## src/rtl/nco_pkg.sv

```systemverilog
// Shared definitions for the NCO waveform generator: output modes, pipeline
// latency and the quarter-wave sine table contents.
package nco_pkg;

   typedef enum logic [1:0] {
      MODE_SINE   = 2'd0,
      MODE_SQUARE = 2'd1,
      MODE_SAW    = 2'd2,
      MODE_TRI    = 2'd3
   } nco_mode_e;

   localparam int NCO_LAT = 3;

   // Entry idx of a quarter-wave table sampled at bin centres, amplitude 2^(out_w-1)-1.
   function automatic int nco_rom_entry(input int idx, input int out_w, input int lut_aw);
      real amp;
      real ang;
      amp = (2.0 ** (out_w - 1)) - 1.0;
      ang = 3.14159265358979 / 2.0 * (real'(idx) + 0.5) / (2.0 ** lut_aw);
      return $rtoi(amp * $sin(ang) + 0.5);
   endfunction

endpackage

```

## src/rtl/nco_sine_rom.sv

```systemverilog
// Quarter-wave sine ROM with a registered read; the magnitude arrives one
// cycle after the address.
module nco_sine_rom
   import nco_pkg::*;
#(
   parameter int OUT_W  = 8,
   parameter int LUT_AW = 6
) (
   input  logic              clk,
   input  logic [LUT_AW-1:0] addr_i,
   output logic [OUT_W-2:0]  q_o
);

   logic [OUT_W-2:0] rom_tbl [2**LUT_AW];
   logic [OUT_W-2:0] q_q;

   generate
      for (genvar gi = 0; gi < 2**LUT_AW; gi++) begin : g_rom
         assign rom_tbl[gi] = (OUT_W-1)'(nco_rom_entry(gi, OUT_W, LUT_AW));
      end
   endgenerate

   always_ff @(posedge clk) begin
      q_q <= rom_tbl[addr_i];
   end

   assign q_o = q_q;

endmodule

```

## src/rtl/nco_wavegen.sv

```systemverilog
// Phase accumulator with shadowed tuning word feeding a three-stage waveform
// pipeline (phase register, ROM/arithmetic stage, output register).
module nco_wavegen
   import nco_pkg::*;
#(
   parameter int ACC_W  = 16,
   parameter int OUT_W  = 8,
   parameter int LUT_AW = 6
) (
   input  logic             clk,
   input  logic             rst,
   input  logic             en,
   input  logic             fcw_wr,
   input  logic [ACC_W-1:0] fcw,
   input  logic [ACC_W-1:0] phase_off,
   input  logic [1:0]       mode,
   input  logic             sync_clr,
   output logic             fcw_busy,
   output logic [OUT_W-1:0] sample,
   output logic             sample_valid,
   output logic             wrap
);

   logic [ACC_W-1:0] acc_q, acc_d;
   logic [ACC_W-1:0] fcw_act_q, fcw_act_d;
   logic [ACC_W-1:0] fcw_pend_q, fcw_pend_d;
   logic             busy_q, busy_d;
   logic             wrap_src_q, wrap_src_d;
   logic [ACC_W:0]   sum;
   logic             apply;

   // The pending word lands on a carry, an idle cycle or a sync clear so the
   // frequency change never tears a phase ramp mid-cycle.
   always_comb begin
      sum        = {1'b0, acc_q} + {1'b0, fcw_act_q};
      apply      = sync_clr | ~en | sum[ACC_W];
      acc_d      = acc_q;
      wrap_src_d = 1'b0;
      if (sync_clr) begin
         acc_d      = '0;
         wrap_src_d = 1'b1;
      end else if (en) begin
         acc_d      = sum[ACC_W-1:0];
         wrap_src_d = sum[ACC_W];
      end
      fcw_act_d  = apply ? fcw_pend_q : fcw_act_q;
      fcw_pend_d = fcw_wr ? fcw : fcw_pend_q;
      busy_d     = fcw_wr | (busy_q & ~apply);
   end

   always_ff @(posedge clk) begin
      if (rst) begin
         acc_q      <= '0;
         fcw_act_q  <= '0;
         fcw_pend_q <= '0;
         busy_q     <= 1'b0;
         wrap_src_q <= 1'b0;
      end else begin
         acc_q      <= acc_d;
         fcw_act_q  <= fcw_act_d;
         fcw_pend_q <= fcw_pend_d;
         busy_q     <= busy_d;
         wrap_src_q <= wrap_src_d;
      end
   end

   assign fcw_busy = busy_q;

   // S1: offset phase and per-sample controls
   logic [ACC_W-1:0] p1_q;
   nco_mode_e        mode1_q;
   logic             v1_q, w1_q;

   always_ff @(posedge clk) begin
      if (rst) begin
         p1_q    <= '0;
         mode1_q <= MODE_SINE;
         v1_q    <= 1'b0;
         w1_q    <= 1'b0;
      end else begin
         p1_q    <= acc_q + phase_off;
         mode1_q <= nco_mode_e'(mode);
         v1_q    <= en;
         w1_q    <= wrap_src_q;
      end
   end

   logic [1:0]        quad1;
   logic [LUT_AW-1:0] addr1;
   logic [OUT_W-1:0]  ph1;
   logic [OUT_W-1:0]  arith1;
   logic              unused_p;

   assign quad1    = p1_q[ACC_W-1:ACC_W-2];
   assign addr1    = p1_q[ACC_W-3 -: LUT_AW] ^ {LUT_AW{quad1[0]}};
   assign ph1      = p1_q[ACC_W-1 -: OUT_W];
   assign unused_p = ^p1_q;

   always_comb begin
      case (mode1_q)
         MODE_SQUARE: arith1 = ph1[OUT_W-1] ? '0 : '1;
         MODE_TRI:    arith1 = {ph1[OUT_W-2:0], 1'b0} ^ {OUT_W{ph1[OUT_W-1]}};
         default:     arith1 = ph1;
      endcase
   end

   // S2: ROM read alongside the arithmetic waveforms
   logic [OUT_W-2:0] rom_q;
   logic [OUT_W-1:0] arith2_q;
   nco_mode_e        mode2_q;
   logic             neg2_q, v2_q, w2_q;

   nco_sine_rom #(.OUT_W(OUT_W), .LUT_AW(LUT_AW)) u_rom (
      .clk    (clk),
      .addr_i (addr1),
      .q_o    (rom_q)
   );

   always_ff @(posedge clk) begin
      if (rst) begin
         arith2_q <= '0;
         mode2_q  <= MODE_SINE;
         neg2_q   <= 1'b0;
         v2_q     <= 1'b0;
         w2_q     <= 1'b0;
      end else begin
         arith2_q <= arith1;
         mode2_q  <= mode1_q;
         neg2_q   <= quad1[1];
         v2_q     <= v1_q;
         w2_q     <= w1_q;
      end
   end

   // Offset-binary sine: half+q on the upper half-wave, half-1-q on the lower.
   logic [OUT_W-1:0] sample_d;
   always_comb begin
      if (mode2_q == MODE_SINE)
         sample_d = neg2_q ? {1'b0, ~rom_q} : {1'b1, rom_q};
      else
         sample_d = arith2_q;
   end

   // S3: output register
   logic [OUT_W-1:0] sample_q;
   logic             valid_q, wrap_q;

   always_ff @(posedge clk) begin
      if (rst) begin
         sample_q <= '0;
         valid_q  <= 1'b0;
         wrap_q   <= 1'b0;
      end else begin
         sample_q <= sample_d;
         valid_q  <= v2_q;
         wrap_q   <= w2_q;
      end
   end

   assign sample       = sample_q;
   assign sample_valid = valid_q;
   assign wrap         = wrap_q;

endmodule

```

## config.mk

```make
export PLATFORM = ihp-sg13g2
export DESIGN_NAME = nco_wavegen
export DESIGN_NICKNAME = d
export VERILOG_FILES = /design/src/rtl/nco_pkg.sv /design/src/rtl/nco_sine_rom.sv /design/src/rtl/nco_wavegen.sv
export SDC_FILE = /design/constraint.sdc
export NUM_CORES = 1
export LEC_CHECK = 0
export BUFFER_PORTS_ARGS = -buffer_cell sg13g2_buf_2
export CAP_MARGIN = 20
export CORE_ASPECT_RATIO = 1.75
export CORE_MARGIN = 17
export CORE_UTILIZATION = 47
export CTS_BUF_LIST = sg13g2_buf_4 sg13g2_buf_8
export DETAILED_ROUTE_END_ITERATION = 10
export GPL_TIMING_DRIVEN = 0
export PLACE_DENSITY = 0.68
export SYNTH_ARGS = -nofsm -noshare
export SYNTH_HDL_FRONTEND = slang
export SYNTH_HIERARCHICAL = 1
export SYNTH_SLANG_ARGS = --single-unit
```

## constraint.sdc

```tcl
create_clock -name clk -period 2 [get_ports clk]
set_input_delay 0.6 -clock clk [delete_from_list [all_inputs] [get_ports clk]]
set_output_delay 0.6 -clock clk [all_outputs]
set_load 0.005 [all_outputs]
```

# Word-level counts from Yosys, hierarchy flattened
# Memories as Yosys holds them, arrays and structs flattened. A register that Yosys moved wholly into a read port is not among the register bits.
# Index checks and enable logic that the tools add are counted.
word_totals:
  memories: 1
  regBits: 93
  wordCells: 40
  in_bits: 39
  romBits: 448
  output_inout_bits: 11
op_classes:
  reduce_logical: 2
  n_bitwise: 10
  eq_ne: 2
  add_sub_neg: 2
  n_mux: 6
memory_table:
  columns: ["memory", "depth", "word_bits", "rd", "rd_clocked_by_memory_dff", "wr", "line_no", "source"]
  rows:
  - ["(name not given)", 64, 7, 1, 1, 0, "nco_sine_rom.sv:24", "q_q <= rom_tbl[addr_i];"]
op_table:
  columns: ["operator", "n"]
  rows:
  - ["$mux 8", 3]
  - ["$add 16x16->17", 1]
  - ["$add 16x16->16", 1]
  - ["$pmux 8 s2", 1]
  - ["$xor 8x8->8", 1]
  - ["$not 6->7", 1]
  - ["$not 7->7", 1]
  - ["$xor 6x6->6", 1]
  - ["$or 1x1->1", 3]
  - ["$eq 2x1->1 const B", 1]
  - ["$eq 2x2->1 const B", 1]
  - ["$logic_not 2->1", 1]
  - ["$mux 1", 2]
  - ["$not 1->1", 2]
  - ["$reduce_or 2->1", 1]
  - ["$and 1x1->1", 1]

# Logic depth before layout (Yosys ltp)
# Gate-level depths: netlist (run 1).
depth:
  word_depth: 6
  depth_mapped: 14
  ltp_nobuf: 10

# By module
# The synthesis (run 1) kept the hierarchy.
by_module_without_submodules:
  columns: ["module", "area_each_um2", "instances", "seq_area_each_um2", "cells_each"]
  rows:
  - ["nco_wavegen", 8903.0, 1, 4164.0, 585]
  - ["nco_sine_rom", 1514.7, 1, 342.9, 119]

# Least setup slack after synthesis (run 1)
# No wires, ideal clock.
synth_path:
  kind: "in2reg"
  startpoint: "in phase_off[3]"
  endpoint: "reg p1_q[15]"
  slack_ps: 61
  n_path_buf: 0
  t_required_ps: 1874
  setup_ps: 126
  stages: 10
  t_arrival_ps: 1813
  path_cell_list: "nor2_1 > o21ai_1 > a221oi_1 > o21ai_1 > nand4_1 > and4_1 > a21oi_1 > nor4_1 > or3_1 > a21oi_1"
synth_between:
  elab_chain_cells: 1
synth_lines:
  columns: ["item", "line_no", "source"]
  rows:
  - ["from (decl)", "nco_wavegen.sv:15", "input logic [ACC_W-1:0] phase_off,"]
  - ["$add 16x16->16", "nco_wavegen.sv:81", "p1_q <= acc_q + phase_off;"]
  - ["to (signal assigned)", "nco_wavegen.sv:81", null]
  - ["to (decl)", "nco_wavegen.sv:70", "logic [ACC_W-1:0] p1_q;"]
# No other way between the ends.
# A chain may end at the register's enable or synchronous reset.

# Worst setup path in the final report (run 1)
layout_path:
  startpoint: "reg acc_q[0]"
  endpoint: "reg fcw_act_q[8]"
layout_between:
  elab_chain_cells: 2
layout_lines:
  columns: ["item", "line_no", "source"]
  rows:
  - ["from (decl)", "nco_wavegen.sv:24", "logic [ACC_W-1:0] acc_q, acc_d;"]
  - ["from (signal assigned)", "nco_wavegen.sv:53", "acc_q <= '0;"]
  - ["from (signal assigned)", "nco_wavegen.sv:59", "acc_q <= acc_d;"]
  - ["$add 16x16->17", "nco_wavegen.sv:35", "sum = {1'b0, acc_q} + {1'b0, fcw_act_q};"]
  - ["$or 1x1->1", "nco_wavegen.sv:36", "apply = sync_clr | ~en | sum[ACC_W];"]
  - ["to (signal assigned)", "nco_wavegen.sv:60", "fcw_act_q <= fcw_act_d;"]
  - ["to (decl)", "nco_wavegen.sv:25", "logic [ACC_W-1:0] fcw_act_q, fcw_act_d;"]
# No other way between the ends.

==> results of run 1 <==
cell families (layout without fill, tap and decap cells):
| kind of cell | Yosys count | in the layout | share of synthesized area, % |
|---|---|---|---|
| AO/OA/AOI/OAI | 130 | 130 | 12.4 |
| AND/OR/NAND/NOR | 346 | 346 | 28.4 |
| flip-flops | 92 | 92 | 43.3 |
| buffers and inverters | 72 | 205 | 7.16 |
| multiplexers | 1 | 1 | 0.174 |
| XOR/XNOR | 61 | 61 | 8.50 |
| other | 2 | 92 | 0.139 |
final timing paths:
path | to | slack, ns | cells after the start
setup reg to reg | fcw_act_q[8]$_SDFFE_PP0P_ | -0.1 | 16
setup / recovery | fcw_act_q[8]$_SDFFE_PP0P_ | -0.1 | 16
hold reg to reg | w1_q$_SDFF_PP0_ | 0.26 | 1
hold / removal | w1_q$_SDFF_PP0_ | 0.26 | 1
layout make-up:
cell class,count,area (sq um),area share (%)
Buffer,52,637,5.02
Sequential cell,92,4520,35.6
Inverter,20,111,0.872
Tie cell,92,668,5.26
Multi-Input combinational cell,538,5290,41.7
Clock inverter,4,21.8,0.172
Timing Repair Buffer,112,1040,8.20
Clock buffer,17,401,3.16
critical path, delay by kind of cell (launching register included):
kind	cells	cell delay, ns
compound gates	5	0.70
buf+inv	6	0.55
flops	1	0.20
simple gates	5	0.51
cell usage in the layout, fill, tap and decap left out, types with 6 or more instances in the layout:
| cell type | synthesis | layout |
|---|---|---|
| a21oi_1 | 50 | 45 |
| nand4_1 | 7 | 7 |
| buf_8 | 9 | 29 |
| nand3_1 | 19 | 19 |
| nand2_1 | 72 | 69 |
| nor2_2 | 10 | 23 |
| buf_1 | 31 | 84 |
| nor3_1 | 19 | 13 |
| dfrbpq_2 | 0 | 6 |
| inv_1 | 19 | 23 |
| dfrbpq_1 | 92 | 86 |
| buf_2 | 7 | 60 |
| nand2b_1 | 27 | 27 |
| a221oi_1 | 9 | 9 |
| a22oi_1 | 17 | 17 |
| or2_1 | 9 | 9 |
| xor2_1 | 22 | 22 |
| xnor2_1 | 39 | 39 |
| nor2_1 | 119 | 106 |
| tiehi | 2 | 92 |
| nor3_2 | 10 | 16 |
| and2_1 | 17 | 17 |
| a21oi_2 | 3 | 8 |
| o21ai_1 | 47 | 47 |
| nor2b_1 | 19 | 19 |
routing by layer:
| layer | share of wire [%] | global-route usage, % | vias to the layer above | wire (microns) |
|---|---|---|---|---|
| Metal1 | - | - | 2751 | - |
| Metal4 | 7.3 | 0.332 | 2 | 1400 |
| Metal2 | 62 | 24.7 | 2207 | 12100 |
| Metal3 | 30 | 8.45 | 234 | 5850 |
| Metal5 | 0.010 | 0 | - | 2 |
flip-flops by register name, summed over array words and instances, names as in the netlist:
| name | count |
|---|---|
| acc_q | 16 |
| fcw_act_q | 16 |
| fcw_pend_q | 16 |
| arith2_q | 8 |
| p1_q | 8 |
| sample | 8 |
| u_rom/q_o | 7 |
| mode1_q | 2 |
| mode2_q | 2 |
| fcw_busy | 1 |
| neg2_q | 1 |
| sample_valid | 1 |
| v1_q | 1 |
| v2_q | 1 |
| w1_q | 1 |
| w2_q | 1 |
| wrap | 1 |
| wrap_src_q | 1 |
through the flow:
stage / cells / hold slack [ns] / TNS, ns / setup slack (ns)
floorplan: 794 / 0.246 / 0 / 0.0614
global placement: 839 / 0.248 / -2.03 / -0.249
detailed placement: 869 / 0.248 / -5.04 / -0.402
CTS: 922 / 0.257 / -0.00799 / -0.00779
global route: 927 / 0.267 / -2.89 / -0.221
finish: 927 / 0.258 / -0.904 / -0.0995
report_power, final:
part	internal, mW	switching (mW)	total [mW]
combinational	0.298	0.357	0.655
sequential	2.66	0.0492	2.71
clock	0.625	0.459	1.08
total	3.58	0.865	4.45
cell usage after synthesis, types with 19 or more instances:
cell	count	area share, %
a21oi_1	50	4.4
buf_1	31	2.2
dfrbpq_1	92	43
inv_1	19	0.99
nand2_1	72	5.0
nand2b_1	27	2.4
nand3_1	19	1.7
nor2_1	119	8.3
nor2b_1	19	1.7
nor3_1	19	1.7
o21ai_1	47	4.1
xnor2_1	39	5.4
xor2_1	22	3.1
timing repair:
action / 4_1_cts / 5_1_grt
gates resized for setup: 23 / 33
pin swaps: 15 / 22
setup buffers: 32 / 16
setup endpoints to repair: 19 / 24
==> impl_metrics.py, run 1 <==
metrics = {
    "floorplan": {
        "die_area_sq_mm": 0.0338,
        "io-pin-count": 50,
        "die_h_microns": 231,
        "tap_cells": 0,
        "num_rows": 51,
        "design.core.area_sq_mm": 0.0216,
        "start_util_pct": 48.3,
        "die_w_microns": 147,
    },
    "power_and_ir_drop": {
        "power_density_mw_per_mm2": 351,
        "peakVddDrop_v": 0.00708,
        "fin_total_pwr_mw": 4.45,
        "leakage_nw": 623,
    },
    "clock_tree": {
        "cts_num_sinks": 92,
        "clock_path_buffers": 2,
        "clk_latency_ns": 0.23,
        "ctsHoldBuffers": 0,
        "cts.clk_slew.worst_paths_ns": 0.03,
        "htreeDepth": 4,
        "cts_buffers": 17,
        "cts_tree": "built",
        "cts-root-buf": "buf_8",
    },
    "hold_path": {
        "hold_class": "register to register",
        "hold_start": "wrap_src_q$_SDFF_PP0_",
    },
    "timing": {
        "drv_slew": 0,
        "finalCritPeriodShare_pct": 105,
        "period_needed_ns": 2.10,
        "rsz0062_at_grt": "yes",
        "hold_viol_final": 0,
        "clock.fmax_mhz": 476,
        "setup_viol": 15,
        "clock_skew_ns": 0.00630,
        "relSlewSlack_pct": 80.9,
        "layout_setup_ws_ns": -0.0995,
        "worst_slew_pin_slew_ns": 0.480,
        "fanout_violations": 1,
    },
    "placement": {
        "placed_area_sq_mm": 0.0117,
        "routabilityCongestion": 0.507,
        "portBuffers": 45,
        "dpl.hpwl_microns": 15200,
    },
    "global_route": {
        "gr-total-overflow": 0,
        "track_usage_pct": 7.89,
        "grt_pass1_vias": 4739,
        "grt_pass1_wl_microns": 30400,
        "grt_max_degree": 17,
        "antenna_found_initial": 0,
    },
    "setup_path": {
        "max_stage_delay_ns": 0.21,
        "path_cells": "a22oi_1 -> o21ai_1 -> buf_1 -> nand4_1 -> buf_1 -> nand3_1 -> buf_4 -> a221oi_1 -> or3_1 -> a221oi_1 -> a21o_1 -> buf_8 -> buf_8 -> buf_16 -> nor2_2 -> nor3_2",
        "cp_max_fo": 8,
        "critPathArrivalTime_ns": 2.20,
        "r2r_start": "acc_q[0]$_SDFFE_PP0P_",
        "start_kind": "register",
        "path_class": "register to register",
        "required_ns": 2.10,
        "worst_setup_path_end_kind": "register",
        "cp_slowest_cell": "a221oi_1",
        "crit_start": "acc_q[0]$_SDFFE_PP0P_",
    },
    "routing": {
        "dr.pass1.iters": 5,
        "drcViolationCount": 0,
        "finalWirelength_microns": 19300,
        "vias": 5194,
        "vias_per_cell": 5.60,
        "ant_nets": 0,
        "detail_route.wl_per_cell_microns": 20.8,
        "drt_first_iter_violations": 402,
    },
    "cells_and_area": {
        "antenna_cells": 0,
        "nNetsFinal": 964,
        "nFillCells": 1169,
        "final_util_pct": 58.8,
        "fin_area_sq_mm": 0.0127,
        "syn2layout_area_growth_pct": 21.8,
        "drive_above_1_share_pct": 17.2,
    },
    "synthesis": {
        "synth_seq_cells": 92,
        "ys_warn_count": 4,
        "netlist_area_sq_mm": 0.0104,
        "synth_cell_types": 38,
        "synth_seq_area_share_pct": 43.3,
        "post_synth.cell_area_avg_sq_um": 14.8,
        "syn_inst": 704,
        "ys.flop_type": "dfrbpq_1",
    },
    "run_status": {
        "status": "finished, violations left",
        "violations": "fanout limit, setup timing",
    },
    "flow_run": {
        "cap_violations": 0,
    },
}
Power figures use the tool's default switching activity.
==> run 2, diff against run 1 <==
--- a/config.mk
+++ b/config.mk
@@ -13,7 +13,7 @@
 export CTS_BUF_LIST = sg13g2_buf_4 sg13g2_buf_8
 export DETAILED_ROUTE_END_ITERATION = 10
 export GPL_TIMING_DRIVEN = 0
-export PLACE_DENSITY = 0.68
+export PLACE_DENSITY = 0.65
 export SYNTH_ARGS = -nofsm -noshare
 export SYNTH_HDL_FRONTEND = slang
 export SYNTH_HIERARCHICAL = 1
==> constraint.sdc (replaced) <==
create_clock -name clk -period 2.6 [get_ports clk]
set_input_delay 0.78 -clock clk [delete_from_list [all_inputs] [get_ports clk]]
set_output_delay 0.78 -clock clk [all_outputs]
set_load 0.005 [all_outputs]
==> impl_metrics.py, run 2 (synthesis results as in run 1) <==
metrics = {
    "run_status": {
        "status": "finished, violations left",
        "violations": "fanout limit",
    },
    "power_and_ir_drop": {
        "pwr-share-comb_pct": 14.3,
        "seqPwrFrac_pct": 61.3,
        "p_sw_uw": 656,
        "p_int_mw": 2.74,
        "switching_share_pct": 19.3,
        "peakVddDrop_v": 0.00291,
        "p_clk_share_pct": 24.5,
        "power_density_mw_per_mm2": 279,
        "leakage_nw": 640,
    },
    "routing": {
        "dr_wl_metal4_microns": 1340,
        "drcViolationCount": 0,
        "finalWirelength_microns": 18900,
        "vias_per_cell": 5.63,
        "vias": 5036,
        "drt_first_iter_violations": 373,
        "metal3RoutedLength_microns": 5620,
        "dr.pass1.iters": 4,
        "ant_nets": 0,
        "detail_route.wl_per_cell_microns": 21.2,
        "metal2Wirelength_microns": 12000,
    },
    "global_route": {
        "grt_pass1_vias": 4459,
        "gr-total-overflow": 0,
        "track_usage_pct": 7.73,
        "antenna_found_initial": 0,
        "grt_max_degree": 17,
        "grt_pass1_wl_microns": 29600,
    },
    "hold_path": {
        "hold_class": "register to register",
        "hold_depth": 1,
    },
    "setup_path": {
        "critPathArrivalTime_ns": 2.41,
        "path_class": "register to register",
        "worst_setup_path_end_kind": "register",
        "worstRegToRegCells": 14,
        "cp_max_fo": 8,
        "required_ns": 2.70,
        "start_kind": "register",
    },
    "timing": {
        "drv_slew": 0,
        "tns_ns": 0,
        "setup_viol": 0,
        "hold_viol_final": 0,
        "clock.fmax_mhz": 432,
        "period_needed_ns": 2.31,
        "relSlewSlack_pct": 80.5,
        "clock_skew_ns": 0.00568,
        "finalCritPeriodShare_pct": 89.0,
        "hold_slack_ns": 0.258,
        "rsz0062_at_grt": "no",
        "fanout_violations": 1,
        "worst_slew_pin_slew_ns": 0.490,
    },
    "cells_and_area": {
        "reg_top3": "acc_q (16), fcw_act_q (16), fcw_pend_q (16)",
        "nFillCells": 1241,
        "drive_above_1_share_pct": 12.5,
        "final_common_cell": "nor2_1",
        "multi_input_area_sq_mm": 0.00515,
        "final_cell_mix": "nor2_1 (119), dfrbpq_1 (92), tiehi (92)",
        "nNetsFinal": 932,
        "seq_area_sq_mm": 0.00451,
        "syn2layout_area_growth_pct": 16.7,
        "antenna_cells": 0,
    },
    "clock_tree": {
        "cts_buffers": 17,
        "htreeDepth": 4,
        "cts-root-buf": "buf_8",
        "cts.clk_slew.worst_paths_ns": 0.03,
        "cts-resized-gates": 0,
        "cts_num_sinks": 92,
        "cts_tree": "built",
        "clk_latency_ns": 0.23,
        "clock_path_buffers": 2,
        "ctsHoldBuffers": 0,
    },
    "flow_run": {
        "cap_violations": 0,
    },
    "floorplan": {
        "die_w_microns": 147,
        "die_h_microns": 231,
        "start_util_pct": 48.3,
        "io-pin-count": 50,
        "tap_cells": 0,
        "design.core.area_sq_mm": 0.0216,
        "die_area_sq_mm": 0.0338,
        "num_rows": 51,
    },
    "placement": {
        "dpl.hpwl_microns": 15500,
        "routabilityCongestion": 0.515,
        "portBuffers": 45,
    },
}
==> run 2: cell types whose count changed in the layout (fill, tap and decap cells not counted), sizes merged <==
| cell | before | now |
|---|---|---|
| buf | 181 | 149 |
==> run 2: repair_timing <==
item	CTS	global route
setup buffers	0	5
setup endpoints to repair	0	9
hold endpoints to repair	0	0
==> run 2: final timing paths <==
check	startpoint	endpoint	slack (ns)
worst max-delay path	acc_q[8]$_SDFFE_PP0P_	fcw_act_q[12]$_SDFFE_PP0P_	0.29
worst min-delay path	w1_q$_SDFF_PP0_	w2_q$_SDFF_PP0_	0.26
worst max register to register	acc_q[8]$_SDFFE_PP0P_	fcw_act_q[12]$_SDFFE_PP0P_	0.29
worst min register to register	w1_q$_SDFF_PP0_	w2_q$_SDFF_PP0_	0.26
==> run 2: worst max-delay path: stages, from the launching register on <==
cell	delay [ns]
dfrbpq_1	0.16
buf_2	0.08
buf_1	0.15
nor2_1	0.13
or3_1	0.13
and3_1	0.14
nand4_1	0.21
a221oi_1	0.30
nor3_1	0.13
or2_1	0.14
a21oi_2	0.11
buf_8	0.11
buf_1	0.22
nor2_2	0.07
nor3_2	0.09
==> run 2: power groups by stage <==
stage	clock network (mW)	registers, mW	logic [mW]
final	0.831	2.08	0.484
after global routing	0.918	2.09	0.537
after detailed placement	0	2.10	0.477
after floorplan	0	2.09	0.345
after global placement	0	2.10	0.449
after CTS	0.862	2.08	0.479
==> run 2: metal layers <==
metal	global-route usage (%)	share of wire (%)	vias up
Metal3	8.06	30	198
Metal1	-	-	2691
Metal4	0.558	7.1	6
Metal5	0	0.032	-
Metal2	24.2	63	2141
==> run 2: stage by stage <==
step	util (%)	instance area, sq um	worst slack (ns)	power [mW]	std cells
finish	56.4	12200	0.286	3.40	895
floorplan	-	11100	0.481	2.43	794
global route	56.4	12200	0.0631	3.54	895
detailed placement	54.3	11700	0.0928	2.58	869
CTS	56.2	12100	0.136	3.42	890
global placement	53.2	11500	0.165	2.55	839
==> run 2: final cells by class <==
type / count / share of cell area, %
clock buffer: 17 / 3.30
inverter: 20 / 0.910
buffer: 52 / 5.22
timing repair buffer: 80 / 5.46
multi-input combinational: 538 / 42.4
tie: 92 / 5.49
sequential: 92 / 37.1
clock inverter: 4 / 0.179
==> run 3, diff against run 2 <==
--- a/config.mk
+++ b/config.mk
@@ -7,13 +7,15 @@
 export LEC_CHECK = 0
 export BUFFER_PORTS_ARGS = -buffer_cell sg13g2_buf_2
 export CAP_MARGIN = 20
+export CELL_PAD_IN_SITES_DETAIL_PLACEMENT = 2
+export CELL_PAD_IN_SITES_GLOBAL_PLACEMENT = 2
 export CORE_ASPECT_RATIO = 1.75
 export CORE_MARGIN = 17
-export CORE_UTILIZATION = 47
+export CORE_UTILIZATION = 43
 export CTS_BUF_LIST = sg13g2_buf_4 sg13g2_buf_8
 export DETAILED_ROUTE_END_ITERATION = 10
 export GPL_TIMING_DRIVEN = 0
-export PLACE_DENSITY = 0.65
+export PLACE_DENSITY = 0.87
 export SYNTH_ARGS = -nofsm -noshare
 export SYNTH_HDL_FRONTEND = slang
 export SYNTH_HIERARCHICAL = 1
==> impl_metrics.py, run 3 (synthesis results as in run 1) <==
metrics = {
    "run_status": {
        "status": "finished, violations left",
        "violations": "fanout limit",
    },
    "clock_tree": {
        "clk_latency_ns": 0.23,
        "ctsHoldBuffers": 0,
        "cts.clk_slew.worst_paths_ns": 0.03,
        "cts_tree": "built",
        "clock_path_buffers": 2,
        "cts_num_sinks": 92,
        "postCtsSetupBuffers": 0,
        "cts_buffers": 17,
        "cts-root-buf": "buf_8",
        "htreeDepth": 4,
        "cts-resized-gates": 0,
    },
    "routing": {
        "vias": 5106,
        "drcViolationCount": 0,
        "finalWirelength_microns": 23900,
        "detail_route.wl_per_cell_microns": 26.7,
        "vias_per_cell": 5.71,
        "ant_nets": 0,
        "dr.pass1.iters": 5,
        "drt_first_iter_violations": 300,
    },
    "setup_path": {
        "regToRegSetupSlack_ns": 0.16,
        "crit_buf_inv": 5,
        "cp_slowest_cell": "buf_1",
        "crit_family": "simple AND/OR/NAND/NOR gates",
        "critPathArrivalTime_ns": 2.54,
        "required_ns": 2.70,
        "max_stage_delay_ns": 0.23,
        "path_class": "register to register",
        "worst_setup_path_end_kind": "register",
        "start_kind": "register",
        "cp_max_fo": 8,
        "path_cells": "buf_2 -> buf_1 -> nor2_1 -> or3_1 -> and3_1 -> nand4_1 -> a221oi_1 -> buf_2 -> nor3_1 -> or2_1 -> a21oi_2 -> buf_8 -> buf_1 -> nor2_2 -> nor3_2",
    },
    "floorplan": {
        "tap_cells": 0,
        "start_util_pct": 44.4,
        "die_w_microns": 152,
        "io-pin-count": 50,
        "num_rows": 53,
        "die_h_microns": 240,
        "die_area_sq_mm": 0.0364,
        "design.core.area_sq_mm": 0.0235,
    },
    "global_route": {
        "grt_max_degree": 17,
        "track_usage_pct": 9.14,
        "grt_pass1_wl_microns": 37700,
        "antenna_found_initial": 0,
        "gr-total-overflow": 0,
        "grt_pass1_vias": 5306,
    },
    "timing": {
        "period_needed_ns": 2.44,
        "finalCritPeriodShare_pct": 93.8,
        "drv_slew": 0,
        "worst_slew_pin_slew_ns": 0.463,
        "relSlewSlack_pct": 81.5,
        "setup_viol": 0,
        "hold_viol_final": 0,
        "layout_setup_ws_ns": 0.162,
        "clock_skew_ns": 0.00850,
        "clock.fmax_mhz": 410,
        "fanout_violations": 1,
    },
    "cells_and_area": {
        "antenna_cells": 0,
        "final_cell_mix": "nor2_1 (119), dfrbpq_1 (92), tiehi (92)",
        "reg_top3": "acc_q (16), fcw_act_q (16), fcw_pend_q (16)",
        "syn2layout_area_growth_pct": 16.7,
        "nNetsFinal": 932,
        "final_common_cell": "nor2_1",
        "final_util_pct": 51.8,
        "drive_above_1_share_pct": 12.6,
    },
    "placement": {
        "routabilityCongestion": 0.482,
        "dpl.hpwl_microns": 19100,
        "dpl_worst_slack_ns": 0.0440,
        "portBuffers": 45,
    },
    "power_and_ir_drop": {
        "leakage_nw": 736,
        "peakVddDrop_v": 0.00466,
        "power_density_mw_per_mm2": 284,
    },
    "hold_path": {
        "hold_class": "register to register",
    },
    "flow_run": {
        "cap_violations": 0,
    },
}
-- run 3: changes by cell type in the layout (fill, tap and decap cells not counted) --
| cell | change |
|---|---|
| buf_1 | -1 |
| buf_2 | +1 |
-- run 3: power by group --
part / switching, mW / total (mW) / internal (mW)
sequential: 0.0364 / 2.08 / 2.04
clock: 0.373 / 0.855 / 0.481
combinational: 0.300 / 0.515 / 0.215
total: 0.710 / 3.45 / 2.74
-- run 3: layout make-up --
class / count / area [sq um]
Fill cell: 1580 / 11300
Multi-Input combinational cell: 538 / 5150
Sequential cell: 92 / 4510
Tie cell: 92 / 668
Timing Repair Buffer: 80 / 666
Buffer: 52 / 635
Clock buffer: 17 / 401
Inverter: 20 / 111
Clock inverter: 4 / 21.8
-- run 3: metal layers --
layer / wire length [microns] / global-route usage, %
Metal2: 16000 / 29.2
Metal3: 7050 / 9.55
Metal4: 889 / 0.375
Metal5: 0 / 0
-- run 3: metrics by stage --
step / cells / instance area (sq um) / hold WS [ns] / power [mW] / setup TNS [ns]
global route: 895 / 12200 / 0.271 / 3.59 / -0.145
detailed placement: 869 / 11700 / 0.253 / 2.60 / 0
finish: 895 / 12200 / 0.258 / 3.45 / 0
global placement: 839 / 11500 / 0.248 / 2.56 / 0
CTS: 890 / 12100 / 0.263 / 3.47 / 0
floorplan: 794 / 11100 / 0.246 / 2.43 / 0
-- run 3: worst reg2reg max path, delay by kind of cell, from the launching register on --
family / cells / stage delay [ns]
AND/OR/NAND/NOR: 8 / 1.00
AO/OA/AOI/OAI: 2 / 0.40
buffers and inverters: 5 / 0.75
flip-flops: 1 / 0.17
-- run 3: worst paths after layout --
kind                              start                         to  cells past startpoint
setup reg to reg  acc_q[8]$_SDFFE_PP0P_  fcw_act_q[5]$_SDFFE_PP0P_                     15
setup / recovery  acc_q[8]$_SDFFE_PP0P_  fcw_act_q[5]$_SDFFE_PP0P_                     15
hold reg to reg         w2_q$_SDFF_PP0_            wrap$_SDFF_PP0_                      1
hold / removal          w2_q$_SDFF_PP0_            wrap$_SDFF_PP0_                      1
